## src/rtl/boot_ctrl_regs_if.sv

```systemverilog
// Host register bus for the boot controller: one write port with byte
// enables and one read port with a registered read-data return.
interface boot_ctrl_regs_if;
    logic [15:0] WRADDR;
    logic [3:0]  BYTEEN;
    logic        WREN;
    logic [31:0] WDATA;
    logic [15:0] RDADDR;
    logic        RDEN;
    logic [31:0] RDATA;

    modport master (
        output WRADDR, BYTEEN, WREN, WDATA, RDADDR, RDEN,
        input  RDATA
    );

    modport slave (
        input  WRADDR, BYTEEN, WREN, WDATA, RDADDR, RDEN,
        output RDATA
    );
endinterface

```

## src/rtl/boot_ctrl_regs.sv

```systemverilog
// BOOTCTRL register window: latches DRAM base / entry PC and sequences the
// CPU core through HOLD -> timed reset PULSE -> RUN.
module boot_ctrl_regs #(
    parameter logic [15:0] BASE_ADDR    = 16'h1000,
    parameter int unsigned RST_CYCLES   = 16,
    parameter logic [31:0] DRAMBASE_RST = 32'h0000_0000,
    parameter logic [31:0] ENTRYPC_RST  = 32'h0000_0000
) (
    input  logic              ACLK,
    input  logic              ARESET,
    boot_ctrl_regs_if.slave   bus,
    output logic              cpu_rst,
    output logic [31:0]       cpu_dram_base,
    output logic [31:0]       cpu_entry_pc,
    output logic              cpu_running
);

    localparam logic [15:0] ADDR_STATUS   = BASE_ADDR;
    localparam logic [15:0] ADDR_CTRL     = BASE_ADDR + 16'h0004;
    localparam logic [15:0] ADDR_DRAMBASE = BASE_ADDR + 16'h0008;
    localparam logic [15:0] ADDR_ENTRYPC  = BASE_ADDR + 16'h000C;
    localparam logic [15:0] CNT_LOAD      = 16'(RST_CYCLES - 1);

    typedef enum logic [1:0] {
        ST_HOLD  = 2'd0,
        ST_PULSE = 2'd1,
        ST_RUN   = 2'd2
    } state_t;

    state_t      state_q, state_d;
    logic [15:0] cnt_q, cnt_d;
    logic        hold_q, hold_d;
    logic        cpu_rst_q, cpu_rst_d;
    logic        cpu_running_q, cpu_running_d;
    logic [7:0]  start_count_q, start_count_d;
    logic [31:0] dram_q, dram_d;
    logic [31:0] entry_q, entry_d;
    logic [31:0] cpu_dram_q, cpu_dram_d;
    logic [31:0] cpu_entry_q, cpu_entry_d;
    logic [31:0] rdata_q, rdata_d;

    logic        wr_ctrl, wr_dram, wr_entry;
    logic        hold_set, start_acc;
    logic [31:0] rd_val;
    logic [31:0] status_val;

    assign wr_ctrl  = bus.WREN && (bus.WRADDR == ADDR_CTRL);
    assign wr_dram  = bus.WREN && (bus.WRADDR == ADDR_DRAMBASE);
    assign wr_entry = bus.WREN && (bus.WRADDR == ADDR_ENTRYPC);

    // Byte-lane merge of the two address registers.
    genvar gi;
    generate
        for (gi = 0; gi < 4; gi++) begin : g_lane
            assign dram_d[8*gi +: 8]  = (wr_dram && bus.BYTEEN[gi])
                                        ? bus.WDATA[8*gi +: 8] : dram_q[8*gi +: 8];
            assign entry_d[8*gi +: 8] = (wr_entry && bus.BYTEEN[gi])
                                        ? bus.WDATA[8*gi +: 8] : entry_q[8*gi +: 8];
        end
    endgenerate

    assign status_val = {16'h0000, start_count_q, 2'b00, state_q, 1'b0,
                         cpu_running_q, cpu_rst_q, hold_q};

    // A START is only honoured when the same write leaves HOLD_RESET at 0.
    always_comb begin
        hold_d    = hold_q;
        hold_set  = 1'b0;
        start_acc = 1'b0;
        if (wr_ctrl && bus.BYTEEN[0]) begin
            hold_d    = bus.WDATA[0];
            hold_set  = bus.WDATA[0];
            start_acc = bus.WDATA[1] & ~bus.WDATA[0];
        end
    end

    always_comb begin
        state_d = state_q;
        cnt_d   = cnt_q;
        if (hold_set) begin
            state_d = ST_HOLD;
            cnt_d   = 16'h0000;
        end else if (start_acc) begin
            state_d = ST_PULSE;
            cnt_d   = CNT_LOAD;
        end else begin
            case (state_q)
                ST_PULSE: begin
                    if (cnt_q == 16'h0000) begin
                        state_d = ST_RUN;
                    end else begin
                        cnt_d = cnt_q - 16'h0001;
                    end
                end
                ST_RUN:  state_d = ST_RUN;
                default: state_d = ST_HOLD;
            endcase
        end
        cpu_rst_d     = (state_d != ST_RUN);
        cpu_running_d = (state_d == ST_RUN);
    end

    // The core-facing copies only move on an accepted START, and take the
    // post-write register contents.
    always_comb begin
        start_count_d = start_acc ? start_count_q + 8'd1 : start_count_q;
        cpu_dram_d    = start_acc ? dram_d  : cpu_dram_q;
        cpu_entry_d   = start_acc ? entry_d : cpu_entry_q;
    end

    always_comb begin
        rd_val = 32'h0000_0000;
        case (bus.RDADDR)
            ADDR_STATUS:   rd_val = status_val;
            ADDR_CTRL:     rd_val = {31'h0, hold_q};
            ADDR_DRAMBASE: rd_val = dram_q;
            ADDR_ENTRYPC:  rd_val = entry_q;
            default:       rd_val = 32'h0000_0000;
        endcase
        rdata_d = bus.RDEN ? rd_val : rdata_q;
    end

    always_ff @(posedge ACLK or posedge ARESET) begin
        if (ARESET) begin
            state_q       <= ST_HOLD;
            cnt_q         <= 16'h0000;
            hold_q        <= 1'b1;
            cpu_rst_q     <= 1'b1;
            cpu_running_q <= 1'b0;
            start_count_q <= 8'h00;
            dram_q        <= DRAMBASE_RST;
            entry_q       <= ENTRYPC_RST;
            cpu_dram_q    <= DRAMBASE_RST;
            cpu_entry_q   <= ENTRYPC_RST;
            rdata_q       <= 32'h0000_0000;
        end else begin
            state_q       <= state_d;
            cnt_q         <= cnt_d;
            hold_q        <= hold_d;
            cpu_rst_q     <= cpu_rst_d;
            cpu_running_q <= cpu_running_d;
            start_count_q <= start_count_d;
            dram_q        <= dram_d;
            entry_q       <= entry_d;
            cpu_dram_q    <= cpu_dram_d;
            cpu_entry_q   <= cpu_entry_d;
            rdata_q       <= rdata_d;
        end
    end

    assign bus.RDATA     = rdata_q;
    assign cpu_rst       = cpu_rst_q;
    assign cpu_running   = cpu_running_q;
    assign cpu_dram_base = cpu_dram_q;
    assign cpu_entry_pc  = cpu_entry_q;

endmodule

```

## src/flat_wrapper.sv

```systemverilog
// flat-port wrapper written by rule: the top's interface ports become plain ports
module boot_ctrl_regs_flat 
#(
    parameter logic [15:0] BASE_ADDR    = 16'h1000,
    parameter int unsigned RST_CYCLES   = 16,
    parameter logic [31:0] DRAMBASE_RST = 32'h0000_0000,
    parameter logic [31:0] ENTRYPC_RST  = 32'h0000_0000
)
  (ACLK, ARESET, cpu_rst, cpu_dram_base, cpu_entry_pc, cpu_running, bus_WRADDR, bus_BYTEEN, bus_WREN, bus_WDATA, bus_RDADDR, bus_RDEN, bus_RDATA);
  boot_ctrl_regs_if bus_i ();
  input  logic ACLK;
  input  logic ARESET;
  output logic cpu_rst;
  output logic [31:0] cpu_dram_base;
  output logic [31:0] cpu_entry_pc;
  output logic cpu_running;
  input wire logic [$bits(bus_i.WRADDR)-1:0] bus_WRADDR;
  input wire logic [$bits(bus_i.BYTEEN)-1:0] bus_BYTEEN;
  input wire logic [$bits(bus_i.WREN)-1:0] bus_WREN;
  input wire logic [$bits(bus_i.WDATA)-1:0] bus_WDATA;
  input wire logic [$bits(bus_i.RDADDR)-1:0] bus_RDADDR;
  input wire logic [$bits(bus_i.RDEN)-1:0] bus_RDEN;
  output wire logic [$bits(bus_i.RDATA)-1:0] bus_RDATA;
  assign bus_i.WRADDR = bus_WRADDR;
  assign bus_i.BYTEEN = bus_BYTEEN;
  assign bus_i.WREN = bus_WREN;
  assign bus_i.WDATA = bus_WDATA;
  assign bus_i.RDADDR = bus_RDADDR;
  assign bus_i.RDEN = bus_RDEN;
  assign bus_RDATA = bus_i.RDATA;
  boot_ctrl_regs #(.BASE_ADDR(BASE_ADDR), .RST_CYCLES(RST_CYCLES), .DRAMBASE_RST(DRAMBASE_RST), .ENTRYPC_RST(ENTRYPC_RST)) u_core (.ACLK(ACLK), .ARESET(ARESET), .bus(bus_i), .cpu_rst(cpu_rst), .cpu_dram_base(cpu_dram_base), .cpu_entry_pc(cpu_entry_pc), .cpu_running(cpu_running));
endmodule
```

## config.mk

```make
export PLATFORM = asap7
export DESIGN_NAME = boot_ctrl_regs_flat
export DESIGN_NICKNAME = d
export VERILOG_FILES = /design/src/rtl/boot_ctrl_regs_if.sv /design/src/rtl/boot_ctrl_regs.sv /design/src/flat_wrapper.sv
export SDC_FILE = /design/constraint.sdc
export NUM_CORES = 1
export LEC_CHECK = 0
export BUFFER_PORTS_ARGS = -buffer_cell BUFx2_ASAP7_75t_R
export CELL_PAD_IN_SITES_DETAIL_PLACEMENT = 0
export CELL_PAD_IN_SITES_GLOBAL_PLACEMENT = 1
export CORE_UTILIZATION = 40
export CORNER = BC
export CTS_BUF_LIST = BUFx8_ASAP7_75t_R
export CTS_CLUSTER_SIZE = 24
export DETAILED_ROUTE_END_ITERATION = 8
export PLACE_DENSITY_LB_ADDON = 0.1
export SKIP_LAST_GASP = 1
export SLEW_MARGIN = 20
export SYNTH_ARGS = -nofsm -noshare
export SYNTH_HDL_FRONTEND = slang
export SYNTH_SLANG_ARGS = --single-unit
```

## constraint.sdc

```tcl
# times in ps, capacitances in fF
create_clock -name ACLK -period 550 [get_ports ACLK]
set_input_delay 0 -clock ACLK [delete_from_list [all_inputs] [get_ports ACLK]]
set_output_delay 0 -clock ACLK [all_outputs]
set_load 0.5 [all_outputs]
```

# Word-level counts from Yosys, hierarchy flattened

Cells that the tools add are included.

Input port bits: 72
Word-level logic and storage cells: 61
Register bits after elaboration: 189
Output and inout bits: 98

Add/subtract/negate cells: 2
Reduce and logical (&&, ||, !) cells: 15
Eq/ne operators: 12
Mux-type cells: 19
Bitwise gates (word level): 2

Operators by type and width:

| kind                  | count |
|---|---|
| $pmux 32 s4           | 1 |
| $eq 16x13->1 const B  | 7 |
| $mux 16               | 4 |
| $mux 8                | 8 |
| $logic_not 16->1      | 1 |
| $sub 16x1->16 const B | 1 |
| $logic_and 1x1->1     | 12 |
| $add 8x1->8 const B   | 1 |
| $mux 2                | 3 |
| $eq 2x2->1 const B    | 2 |
| $pmux 2 s2            | 1 |
| $ne 3x1->1 const B    | 1 |
| $reduce_bool 3->1     | 1 |
| $eq 2x1->1 const B    | 1 |
| $mux 1                | 2 |
| $ne 2x2->1 const B    | 1 |
| $reduce_and 2->1      | 1 |
| $and 1x1->1           | 1 |
| $not 1->1             | 1 |

# Longest topological paths before layout

Gate-level depths: netlist of run 1.

Word-level depth: 7
Mapped depth: 7
Depth with buffers taken out: 5

# Least setup slack after synthesis of run 1

OpenSTA, ideal clock, no wires.

Path kind: reg-to-reg
Start: register u_core.cnt_q[0]
End: register u_core.cnt_q[3]
Data required time: 535.2 ps
Buffers on the path: 2
Clock period less this slack: 211.9 ps
Library setup time: 14.8 ps
Arrival: 197.1 ps
Setup slack: 338.1 ps
Cell stages (with the launch flop): 8
Cells stage by stage: DFFASRHQNx1 > BUFx2 > AND3x1 > AND5x1 > OR2x2 > BUFx2 > AO221x1 > OA211x2

Word-level cells in the longest chain between the ends: 5
Elaborated cells between the ends (all ways): 8
Classes of those cells: add/sub: 1; eq/ne: 1; mux: 4; reduce/logical: 2

RTL lines:

| element                  | RTL line              | text |
|---|---|---|
| start: declaration       | boot_ctrl_regs.sv:31  | `logic [15:0] cnt_q, cnt_d;` |
| start signal: assignment | boot_ctrl_regs.sv:138 | `cnt_q <= cnt_d;` |
| $sub 16x1->16            | boot_ctrl_regs.sv:92  | `cnt_d = cnt_q - 16'h0001;` |
| $mux 16                  | boot_ctrl_regs.sv:89  | `if (cnt_q == 16'h0000) begin` |
| $mux 16                  | boot_ctrl_regs.sv:87  | `case (state_q)` |
| $mux 16                  | boot_ctrl_regs.sv:83  | `end else if (start_acc) begin` |
| $mux 16                  | boot_ctrl_regs.sv:80  | `if (hold_set) begin` |

Several ways; a longest one is shown, not always the timed one. The select of a mux whose other input is x is not followed.
A chain may end at the register's enable or synchronous reset.

# Worst setup path in the final report of run 1

Start: input bus_BYTEEN[0]
End: register u_core.cpu_dram_q[9], in the netlist u_core.cpu_dram_base[9]

Word-level cells in the longest chain between the ends: 2

RTL lines:

| element                | RTL line              | text |
|---|---|---|
| start: declaration     | flat_wrapper.sv:18    | `input wire logic [$bits(bus_i.BYTEEN)-1:0] bus_BYTEEN;` |
| $logic_and 1x1->1      | boot_ctrl_regs.sv:70  | `if (wr_ctrl && bus.BYTEEN[0]) begin` |
| $mux 1                 | boot_ctrl_regs.sv:70  |  |
| end signal: assignment | boot_ctrl_regs.sv:145 | `cpu_dram_q <= cpu_dram_d;` |
| end: declaration       | boot_ctrl_regs.sv:38  | `logic [31:0] cpu_dram_q, cpu_dram_d;` |

No other way between the ends.

==> run summary, run 1 <==
The switching power as a share of total power came out at 0.2874. The tree is rooted in a BUFx8. Share of flip-flops with an asynchronous set or reset: 1.000.

The number of clock buffers inserted by TritonCTS was 17; the total core area was 329.2 µm². The first global-routing pass estimated 4752 µm of wire. The total negative setup slack came out at 0 ps.

Pin placement for this block handled 170 I/O pins. STA classifies the critical path endpoint as a flip-flop. The number of gates given a new drive strength after cts was 0. Internal power comes to 611.9 µW. The detailed router placed 9945 vias in this run. The routed via count divided by cell count was 6.530; the portion of total power attributed to combinational logic was 0.111.

STA puts the critical path data arrival time at 321 ps. The top fanout value on the critical path came out at 57. The height of the chip was 20.26 µm; the area enclosed by the die boundary was 410.5 µm². For this run, the detailed router's first-pass iteration total came to 3. At the end of routability-driven placement, the weighted congestion stood at 0.5513. Across the VDD grid, the largest voltage drop is 2119 µV.

The count of different cell masters after synthesis is 30, and the chip width is 20.26 µm. After detailed routing, the wire length on M2 is 1257 µm. In this run the worst hold path is classified as in -> async. In this run the cell area measured after placement is 154.9 µm².

The core occupancy in the finished layout came out at 0.5227. For this run, the leading register cell type out of synthesis is DFFASRHQNx1. The synthesized flop and latch total came out at 188. The post-synth design cell area is 133.4 µm², and the total of buffers placed on input and output ports is 169. In this run, the number of DRC markers left after iteration 0 of detailed routing was 185. The repair_antennas step left the layout with diodes totalling 0. Including well taps, the total number of placed cells is 1314. Via count of the first global-routing pass: 9294.

For the relative max-transition margin, the log shows 0.1095. Number of cells on the worst reg-to-reg path: 5. The area growth from synthesis to layout is 28.98%. On the final layout, the worst clock skew is 3.651 ps. The net count of the finished layout is 1448. For the setup slack of the worst register-to-register path, the log shows 333 ps. The initial standard-cell utilization of the core is 0.4052. The part of the total power dissipated in the clock network was 0.396. After detailed routing, the M4 layer carries 218 µm of wire.

Summed over all nets, wire length on M3 after detailed routing comes to 1455 µm. Kind of critical path: in -> reg. The flow ran to the end, and the final reports show no timing, DRC or antenna violations. The final critical-path share of the clock period was 0.5235. Sorting the synthesized cells by area gives the leading types as DFFASRHQNx1 53%, AOI21x1 6.4%, NAND2x1 6.4%. The highest clock rate came out at 3.473 GHz. The area share of the largest cell type after synthesis is 0.5342, and the worst setup timing slack at the placement stage is 223.8 ps.

The worst setup path is launched from an input pin. The smallest setup slack after layout is 262.1 ps. Dividing the synthesized area by the synthesized cell count gives 0.1540 µm². In this run the critical register-to-register path is captured at u_core.cnt_q[1]. The logs give 101.1 nW for the leakage power summed over all cells and 246.9 µW for the power spent charging and discharging nets.

In the synthesized netlist, the cells that appear most often are 188 x DFFASRHQNx1, 121 x INVx1, 97 x NAND2x1, 78 x OA21x2, 73 x AOI21x1. The maximum count of clock buffers along a single path came out at 2. The measured slew at the worst slew-check pin is 285.0 ps. The global-route usage over all layers came out at 0.09050.

Post-CTS timing repair inserted 0 buffers for setup. Most common cell in the netlist: DFFASRHQNx1. The startpoint identified for the worst register-to-register timing path is u_core.cnt_q[0].

The clock reaches the later pin of the worst-skew pair after 50 ps. The routed wire length was 3049 µm. TritonCTS built the clock tree. The clock sink count is 188.

Setup violations remaining at the end of the flow were counted as 0. The run gives 4 as the H-tree level count. The final number of max-transition violations is 0. The tool flagged a number of max-cap violations equal to 0.

The number of core rows came out at 67. The fraction of the yosys area taken by sequential cells is 0.5342, and the total congestion overflow after global routing is 0. Clock-pin slew was measured on the worst setup and hold paths at 14 ps.

The non-filler instance count after layout was 1523; the fraction of layout cells with a size suffix above 1 was 0.4003. After routing the design area is 172.1 µm². The wire-length estimate of the detail-placed layout is 2064 µm. The smallest clock period supported by the final layout is computed as 287.9 ps. The count of nets left with antenna violations once routing finished came out at 0.

The run gives 866 as the count of mapped cells out of synthesis. The tools report the hold violation count in the final report as 0. Dividing the detail-routed wire length by the instance count gives 2.002 µm. Summed over all instances, the cell type with the most area after synthesis is DFFASRHQNx1. The run gives 1 as the count of synthesis-stage warnings from yosys. Setup repair after global routing left no endpoint under its margin. After detailed routing, the number of remaining DRC violations is 0. At the worst endpoint, the required time is 583 ps. Entering global routing, the biggest net connects 92 pins. Dividing total power by cell area gives a power density of 4991 nW/µm².

Sequential power share: 0.493. Hold repair after CTS inserted 175 buffers.
[critical path, cell delays in order]
cell     delay (ps)
BUFx2            37
INVx1            20
OR4x1            31
OR5x2            98
BUFx3            54
AND2x2           25
AOI21x1           9
[layout by cell type, fill, tap and decap left out, drive strengths merged, types with 10 or more instances in the layout]
master / Yosys / routed
BUF: 51 / 372
DFFASRHQN: 188 / 188
TIEHI: 1 / 188
INV: 121 / 136
NAND2: 97 / 97
OA21: 78 / 78
AOI21: 73 / 73
AO21: 66 / 66
AND2: 45 / 45
OAI22: 19 / 19
OR4: 17 / 17
OA222: 12 / 12
XOR2: 11 / 11
OAI21: 10 / 10
[state kept, by name, indices dropped and copies added (netlist names), 8 cells and up]
register	count
u_core.bus.RDATA	32
u_core.cnt_q	16
u_core.cpu_dram_base	32
u_core.cpu_entry_pc	32
u_core.dram_q	32
u_core.entry_q	32
u_core.start_count_q	8
[metrics by stage]
stage / total power [mW] / hold slack, ps
2_1_floorplan: 0.4903 / 2.315
3_5_place_dp: 0.5074 / 16.57
5_1_grt: 0.8826 / 0.5972
6_report: 0.8589 / 1.214
3_3_place_gp: 0.5074 / 16.38
4_1_cts: 0.8622 / 0.1203
[cells by family after synthesis]
logic type | after synthesis | synth area share
simple gates | 218 | 0.1518
compound gates | 267 | 0.2213
other cells | 1 | 0.0003279
xor+xnor | 20 | 0.02404
flops | 188 | 0.5342
buf+inv | 172 | 0.06831
[routing by layer]
layer,up-vias,global-route usage,part of all wire
M7,-,0,0
M1,3719,-,-
M2,5637,0.2205,0.41
M6,0,0,0
M3,466,0.1740,0.48
M5,0,0.02774,0.039
M4,123,0.02325,0.071
[power by group through the flow]
stage / clock (mW) / sequential (mW) / combinational [mW]
2_1_floorplan: 0 / 0.442 / 0.0485
3_3_place_gp: 0 / 0.433 / 0.0741
3_5_place_dp: 0 / 0.433 / 0.0740
4_1_cts: 0.344 / 0.423 / 0.0951
5_1_grt: 0.358 / 0.423 / 0.101
6_report: 0.340 / 0.423 / 0.0951
[worst max-delay path by stage]
stage | start | to
global route | bus_BYTEEN[0] | u_core.cpu_dram_base[9]
floorplan | ARESET | u_core.cpu_rst
detailed placement | bus_BYTEEN[0] | u_core.cpu_dram_base[9]
global placement | bus_BYTEEN[0] | u_core.cpu_dram_base[9]
finish | bus_BYTEEN[0] | u_core.cpu_dram_base[9]
CTS | bus_BYTEEN[0] | u_core.cpu_dram_base[9]
[final cells by class]
type / count / area, µm²
multi-input cells: 505 / 53.00
well taps: 134 / 3.907
clock inverters: 15 / 1.021
fillers: 1844 / 157.1
tie cells: 188 / 8.223
clock buffers: 17 / 2.974
repair buffers: 355 / 26.36
flip-flops and latches: 188 / 71.27
inverters: 121 / 5.322
No activity file was read; power rests on OpenSTA's default activity.
==> run 2: changes to the inputs <==
--- a/config.mk
+++ b/config.mk
@@ -5,6 +5,7 @@
 export SDC_FILE = /design/constraint.sdc
 export NUM_CORES = 1
 export LEC_CHECK = 0
+export ABC_AREA = 1
 export BUFFER_PORTS_ARGS = -buffer_cell BUFx2_ASAP7_75t_R
 export CELL_PAD_IN_SITES_DETAIL_PLACEMENT = 0
 export CELL_PAD_IN_SITES_GLOBAL_PLACEMENT = 1
==> constraint.sdc (replaced) <==
# times in ps, capacitances in fF
create_clock -name ACLK -period 265 [get_ports ACLK]
set_input_delay 0 -clock ACLK [delete_from_list [all_inputs] [get_ports ACLK]]
set_output_delay 0 -clock ACLK [all_outputs]
set_load 0.5 [all_outputs]
==> run 2 against run 1 <==
Effect of this change: synthesized cell count grew 31%; total power grew 100%; first-iteration DRC count shrank 27%; final area grew 18%; combinational power grew 140%; core utilization shrank 2.1 points; count of clock-buffer cells in the layout is the same; critical path depth grew 2; register-to-register slack lost 290 ps; synthesized area grew 24%; sequential share of layout area shrank 6.3 points; largest power group is now the clock network.
==> run summary, run 2 <==
The post-CTS repair timing setup buffer count was 0 (unchanged); the max capacitance violation total was 0 (unchanged). The fraction of layout cells with a size suffix above 1 works out to 0.3364 (-0.06390). The tools report the master cell of the clock root buffer as BUFx8.

TritonCTS built the clock tree. The synthesized flop and latch total is 188 (unchanged). The logs give 0 (unchanged) for the total congestion overflow after global routing and 0.09358 (+0.003074) for the global-route usage over all layers.

The total stage count of the critical path was 9 (+2). The number of clock buffers inserted by TritonCTS was 17 (unchanged). The number of setup violations in the final report was 0 (unchanged); the number of buffer and inverter stages on the critical path was 1 (-2).

The number of placed instances with taps included was 1621 (+23%). The tools report the fraction of the yosys area taken by sequential cells as 0.4311 (-0.1031). The worst path in the final design needs a cycle of 224.2 ps, including I/O delays and setup.

In this run the worst hold path is classified as in -> reg. The total core area is 404.6 µm² (+23%). The global placement routability congestion is 0.5577 (+1.2%), and the chip width is 22.33 µm (+10%). The tools report the total negative setup slack as 0 ps (unchanged). For the via count of the first global-routing pass, the log shows 10649 (+15%).

The worst setup path is of the reg -> reg kind. In the layout the commonest cells are 299 x BUFx2, 188 x DFFASRHQNx1, 188 x TIEHIx1. The height of the chip is 22.33 µm (+10%). DFFASRHQNx1 takes more of the synthesized area than any other cell.

The non-filler instance count after layout was 1783 (+17%); the first-pass GRT wire length was 5894 µm (+24%). Yosys attributes the largest share of cell area to DFFASRHQNx1 43%, NAND2x2 9.0%, OAI21x1 7.8%. The instance area at placement is 188.8 µm² (+22%). The total vias in the final route was 11303 (+14%); the area share of the largest cell type after synthesis was 0.4311 (-0.1031).

The post-synth design cell area was 165.3 µm² (+24%). Along the worst hold path, the cell count comes to 5. The run finished with clean final reports. The run gives 2287 (+24%) as the number of fillers in the final layout. The area growth from synthesis to layout is 22.69%. The most common cell after layout, fill and taps aside is BUFx2. The kind of end point of the critical path was a flip-flop.

The maximum number of pins on one net before global-route repair was 55 (-40%). The routed wire length is 3761 µm (+23%), and the top fanout value on the critical path is 11 (-81%). The tools report the required time of the critical path as 302 ps (-282 ps).

The measured slew at the worst slew-check pin was 134.8 ps (-150.2 ps). The number of core rows came out at 74 (+10%). The area enclosed by the die boundary is 498.6 µm² (+21%). By instance count, the leading cell after synthesis is DFFASRHQNx1. The logs give 261 ps (-60 ps) for the critical path arrival and 202.8 µm² (+18%) for the summed area of non-filler cells in the final layout. Total of buffers placed on input and output ports: 169 (unchanged).

The critical path goes through NAND2x2 > NOR2x2 > NAND2x2 > NOR2x1 > AOI21x1 > INVx3 > NOR2x2 > NAND2x1 > NAND2x1. Latest clock arrival within the worst-skew pair: 51 ps (about the same). The count of synthesis-stage warnings from yosys is 1 (unchanged), and the count of hold-fix buffers inserted at cts is 130 (-26%). Worst voltage drop across the vdd grid: 4448 µV (+110%). The share of flip-flops with an asynchronous set or reset works out to 1.000 (unchanged). The run gives 0.4086 (+0.003333) as the initial standard-cell utilization of the core. Peak per-stage delay on the critical path: 53 ps (-45 ps). The slowest stage of the critical path is the DFFASRHQNx1 cell. The run gives 0 (unchanged) as the final number of max-transition violations.

Top flip-flop cell by instance count after synthesis: DFFASRHQNx1. By count the netlist is led by 188 x DFFASRHQNx1, 181 x INVx1, 128 x NOR2x1, 111 x OAI21x1, 102 x NAND2x2. The number of cells on the worst reg-to-reg path came out at 9 (+4). For the leakage power summed over all cells, the log shows 110.6 nW (+9.5%). Setup repair after global routing left no endpoint under its margin. For this run, the top clock speed supported by timing is 4.460 GHz. The number of ports placed on the die boundary is 170 (unchanged). STA classifies the critical path startpoint as a flip-flop. For the clock skew, the log shows 3.818 ps (+0.1678 ps). In this design, the largest share of critical-path delay is due to simple AND/OR/NAND/NOR gates. The logs give 188 (unchanged) for the clock sink count and 0.5788 (+0.4694) for the relative max-transition margin. The count of different cell masters after synthesis is 28 (-6.7%), and the final HPWL from detailed placement is 2772 µm (+34%). The tools report the starting DRC count in detailed routing as 135 (-27%).

The post-detailed-route count of antenna-violating nets was 0 (unchanged); the routed via count divided by cell count was 6.339 (-2.9%). The H-tree level count was 4 (unchanged); the net count reported at finish was 1694 (+17%). The power density over cell area is 8657 nW/µm² (+73%), and the number of optimization iterations in the first detailed-route pass is 3 (unchanged). The tools report the number of design rule violations left after detail routing as 0 (unchanged). The maximum count of clock buffers along a single path was 2 (unchanged). The tools report the count of mapped cells out of synthesis as 1134 (+31%).

The logs give 1.756 mW (+100%) for the power after layout and 0 (unchanged) for the number of gates given a new drive strength after cts. The final critical-path share of the clock period was 0.8460; the average cell area after synthesis was 0.1458 µm² (-5.4%). The routed wirelength normalized by instance count came out at 2.109 µm (+5.4%). The clock-pin slew on the worst setup and hold paths was 16 ps (+2 ps).

The logs give 0 (unchanged) for the count of antenna diodes in the layout and 0 (unchanged) for the hold violation count in the final report.
[run 2: layer usage]
| layer | GRT usage | routed length, µm |
|---|---|---|
| M2 | 0.2281 | 1604 |
| M3 | 0.1834 | 1813 |
| M4 | 0.02626 | 256 |
| M5 | 0.02092 | 87 |
| M6 | 0 | 0 |
| M7 | 0 | 0 |
[run 2: report_power, final]
part | switching (mW) | total [mW] | leakage [nW] | internal (mW)
sequential | 0.00743 | 0.762 | 21.4 | 0.754
combinational | 0.142 | 0.227 | 85.6 | 0.0852
clock | 0.439 | 0.767 | 3.64 | 0.328
[run 2: through the flow]
| step | hold WS [ps] | worst slack (ps) | utilization |
|---|---|---|---|
| 2_1_floorplan | 2.310 | 17.73 | - |
| 3_3_place_gp | 14.36 | 41.22 | 0.4666 |
| 3_5_place_dp | 14.52 | 37.40 | 0.4666 |
| 4_1_cts | 0.7750 | 40.66 | 0.5013 |
| 5_1_grt | 3.153 | 30.84 | 0.5013 |
| 6_report | 3.685 | 40.81 | 0.5013 |
[run 2: layout make-up]
type,count,area (µm²),area share
inverters,184,8.179,0.04033
clock inverters,15,1.589,0.007836
flip-flops and latches,188,71.27,0.3514
multi-input cells,712,81.09,0.3998
well taps,148,4.316,0.02128
clock buffers,17,2.974,0.01466
repair buffers,331,25.18,0.1241
tie cells,188,8.223,0.04054
[run 2: cell families after synthesis]
kind of cell	share of synthesized area
AO/OA/AOI/OAI	0.1699
XOR/XNOR	0.01455
buffers and inverters	0.07885
flip-flops	0.4311
other	0.0002646
AND/OR/NAND/NOR	0.3053
[run 2: worst register-to-register path: cells and delay by family, from the launching register on]
family          cells  stage delay (ps)
simple gates        7              122
flops               1               53
compound gates      1               15
buf+inv             1               20
[run 2: path summary, 6_finish.rpt]
kind / start / end / slack [ps]
setup / recovery: u_core.cnt_q[0] / u_core.cnt_q[10] / 41
min in group asynchronous: ARESET / u_core.dram_q[5] / 12
setup reg to reg: u_core.cnt_q[0] / u_core.cnt_q[10] / 41
hold reg to reg: u_core.hold_q / u_core.hold_q / 41
hold / removal: bus_RDADDR[2] / u_core.bus.RDATA[1] / 4
max in group asynchronous: ARESET / u_core.bus.RDATA[11] / 202
==> run 3: changes to the inputs <==
--- a/config.mk
+++ b/config.mk
@@ -5,7 +5,7 @@
 export SDC_FILE = /design/constraint.sdc
 export NUM_CORES = 1
 export LEC_CHECK = 0
-export ABC_AREA = 1
+export ABC_AREA = 0
 export BUFFER_PORTS_ARGS = -buffer_cell BUFx2_ASAP7_75t_R
 export CELL_PAD_IN_SITES_DETAIL_PLACEMENT = 0
 export CELL_PAD_IN_SITES_GLOBAL_PLACEMENT = 1
==> constraint.sdc (replaced) <==
# times in ps, capacitances in fF
create_clock -name ACLK -period 200 [get_ports ACLK]
set_input_delay 0 -clock ACLK [delete_from_list [all_inputs] [get_ports ACLK]]
set_output_delay 0 -clock ACLK [all_outputs]
set_load 0.5 [all_outputs]
==> run 3 against run 2 <==
Effect of this change: setup slack got worse by 34 ps; clock power increased by 30%; die area decreased by 18%; count of clock-buffer cells in the layout increased by 2; routed wire length decreased by 17%; core utilization increased by 4.0 points; fmax increased by 16%; critical path depth decreased by 4; flip-flop and latch count unchanged; highest routed layer unchanged.
==> run summary, run 3 (synthesis gave the netlist of run 1 again) <==
The area enclosed by the die boundary was 410.5 µm² (-18%). The clock skew is 4.947 ps (+1.128 ps). The tools report the final HPWL from detailed placement as 2243 µm (-19%).

The number of buffer and inverter stages on the critical path came out at 0 (-1). The cell family contributing the most delay on the critical path is simple AND/OR/NAND/NOR gates. The run gives 1495 (-12%) as the net count reported at finish. The tools report the number of setup violations in the final report as 0 (unchanged).

The number of ports placed on the die boundary is 170 (unchanged). The power after layout was 2.437 mW (+39%); the clock-pin slew on the worst setup and hold paths was 17 ps (about the same). The peak per-stage delay on the critical path was 49 ps (-4 ps).

The maximum number of pins on one net before global-route repair is 52 (-5.5%). Walking the worst path, the cells encountered are AND5x2 > AND3x2 > AND5x1 > XNOR2x2 > AND2x2. The total vias in the final route is 10171 (-10%).

The library cell used most frequently in the layout, excluding fill and tap cells, is BUFx2. The starting DRC count in detailed routing is 173 (+28%), and the setup slack of the worst register-to-register path is 6 ps (-34 ps). Setup repair after global routing left no endpoint under its margin. The final critical-path share of the clock period was 0.9679 (+0.1218). The number of core rows came out at 67 (-9.5%).

The run gives 229 ps (-32 ps) as the critical path arrival. The run gives 109.7 nW (-0.90%) as the leakage power summed over all cells. Number of optimization iterations in the first detailed-route pass: 3 (unchanged). The latest clock arrival within the worst-skew pair was 51 ps (about the same); the H-tree level count was 4 (unchanged). The library cells used most frequently in the layout, excluding fill and tap cells, are 347 x BUFx2, 188 x DFFASRHQNx1, 188 x TIEHIx1.

The final number of max-transition violations was 0 (unchanged). The tools report the global placement routability congestion as 0.5627 (+0.90%). The worst min-delay path category is in -> reg. The power density over cell area was 13690 nW/µm² (+58%). Measured slew at the worst slew-check pin: 97.55 ps (-37.23 ps).

The flow ran to the end, and the final reports show no timing, DRC or antenna violations. The initial standard-cell utilization of the core is 0.4052 (-0.003333), and the total of buffers placed on input and output ports is 169 (unchanged). The worst setup path is launched from a flip-flop.

The core occupancy in the finished layout was 0.5408 (+0.03951); the clock sink count was 188 (unchanged). Count of antenna diodes in the layout: 0 (unchanged). For the hold violation count in the final report, the log shows 0 (unchanged). The chip width was 20.26 µm (-9.3%). The kind of critical path was reg -> reg. The shortest clock period the worst path allows after layout was 193.6 ps (-30.62 ps); the routed via count divided by cell count was 6.478 (+2.2%). Library cell contributing the largest single delay on the critical path: DFFASRHQNx1. The total congestion overflow after global routing was 0 (unchanged); the max capacitance violation total was 0 (unchanged).

The number of design rule violations left after detail routing was 0 (unchanged); the routed wire length was 3132 µm (-17%). Required time of the critical path: 235 ps (-66 ps). The fraction of layout cells with a size suffix above 1 is 0.4241 (+0.08770), and the worst voltage drop across the vdd grid is 6062 µV (+36%). The tools report the post-detailed-route count of antenna-violating nets as 0 (unchanged).

Top fanout value on the critical path: 7 (-4). Relative to the synthesized area, the layout overhead comes to 33.45%. For the first-pass GRT wire length, the log shows 4852 µm (-18%). The relative max-transition margin is 0.6952 (+0.1163), and the routed wirelength normalized by instance count is 1.995 µm (-5.4%). The tree is rooted in a BUFx8. The post-CTS repair timing setup buffer count is 0 (unchanged), and the via count of the first global-routing pass is 9385 (-12%). The maximum count of clock buffers along a single path came out at 2 (unchanged). The highest clock rate was 5.166 GHz (+16%); the height of the chip was 20.26 µm (-9.3%). TritonCTS built the clock tree. The global-route usage over all layers was 0.09337 (-0.0002116). Kind of end point of the critical path: a flip-flop. The total core area was 329.2 µm² (-19%); the number of clock buffers inserted by TritonCTS was 17 (unchanged).
[run 3: changes by cell type in the layout (fill, tap and decap cells not counted), moves of 35 or more]
cell,delta
AND2x2,+41
BUFx2,+48
INVx1,-59
NAND2x2,-102
NOR2x1,-122
NOR3x1,-35
OA21x2,+58
OAI21x1,-101
[run 3: timing repair]
item,in CTS,in global routing
gates resized for setup,0,1
endpoints found under the setup margin,0,3
hold endpoints to repair,222,0
hold buffers,178,0
[run 3: where the power goes]
group,total (mW),switching [mW],internal (mW)
clock network,1.00,0.537,0.467
logic,0.272,0.151,0.121
registers,1.16,0.0122,1.15
[run 3: worst paths after layout]
check	start	endpoint	cells past startpoint
worst max register to register	u_core.cnt_q[4]	u_core.cnt_q[12]	5
worst max-delay path	u_core.cnt_q[4]	u_core.cnt_q[12]	5
worst min register to register	u_core.bus.RDATA[26]	u_core.bus.RDATA[26]	2
worst min-delay path	bus_RDADDR[3]	u_core.bus.RDATA[0]	5
max in group asynchronous	ARESET	u_core.hold_q	6
min in group asynchronous	ARESET	u_core.entry_q[28]	6
[run 3: cell type report]
class / count / area [µm²]
clock inverters: 13 / 1.108
clock buffers: 19 / 3.324
multi-input cells: 505 / 53.48
flip-flops and latches: 188 / 71.27
tie cells: 188 / 8.223
repair buffers: 402 / 31.39
inverters: 121 / 5.336
fillers: 1853 / 151.2
well taps: 134 / 3.907
[run 3: worst min-delay path: stages]
cell and delay (ps):
BUFx2 10, BUFx2 14, NOR2x1 6, OA211x2 21
AO21x1 13
[run 3: through the flow]
stage	setup TNS [ps]	cells	cell area, µm²	setup slack (ps)	hold WS [ps]
finish	0	1570	178.0	6.429	2.113
global route	0	1570	178.0	0.8956	1.063
CTS	0	1570	178.0	2.043	0.0002984
detailed placement	-202.0	1360	160.6	-9.245	11.03
global placement	-166.3	1360	160.6	-7.972	12.05
floorplan	0	1053	142.1	3.377	2.315
[run 3: routing by layer]
metal / vias to the layer above / routed length (µm) / global-route usage
M4: 108 / 264 / 0.02620
M5: 0 / 107 / 0.02565
M7: - / 0 / 0
M2: 5719 / 1262 / 0.2237
M1: 3813 / - / -
M6: 0 / 0 / 0
M3: 531 / 1498 / 0.1831
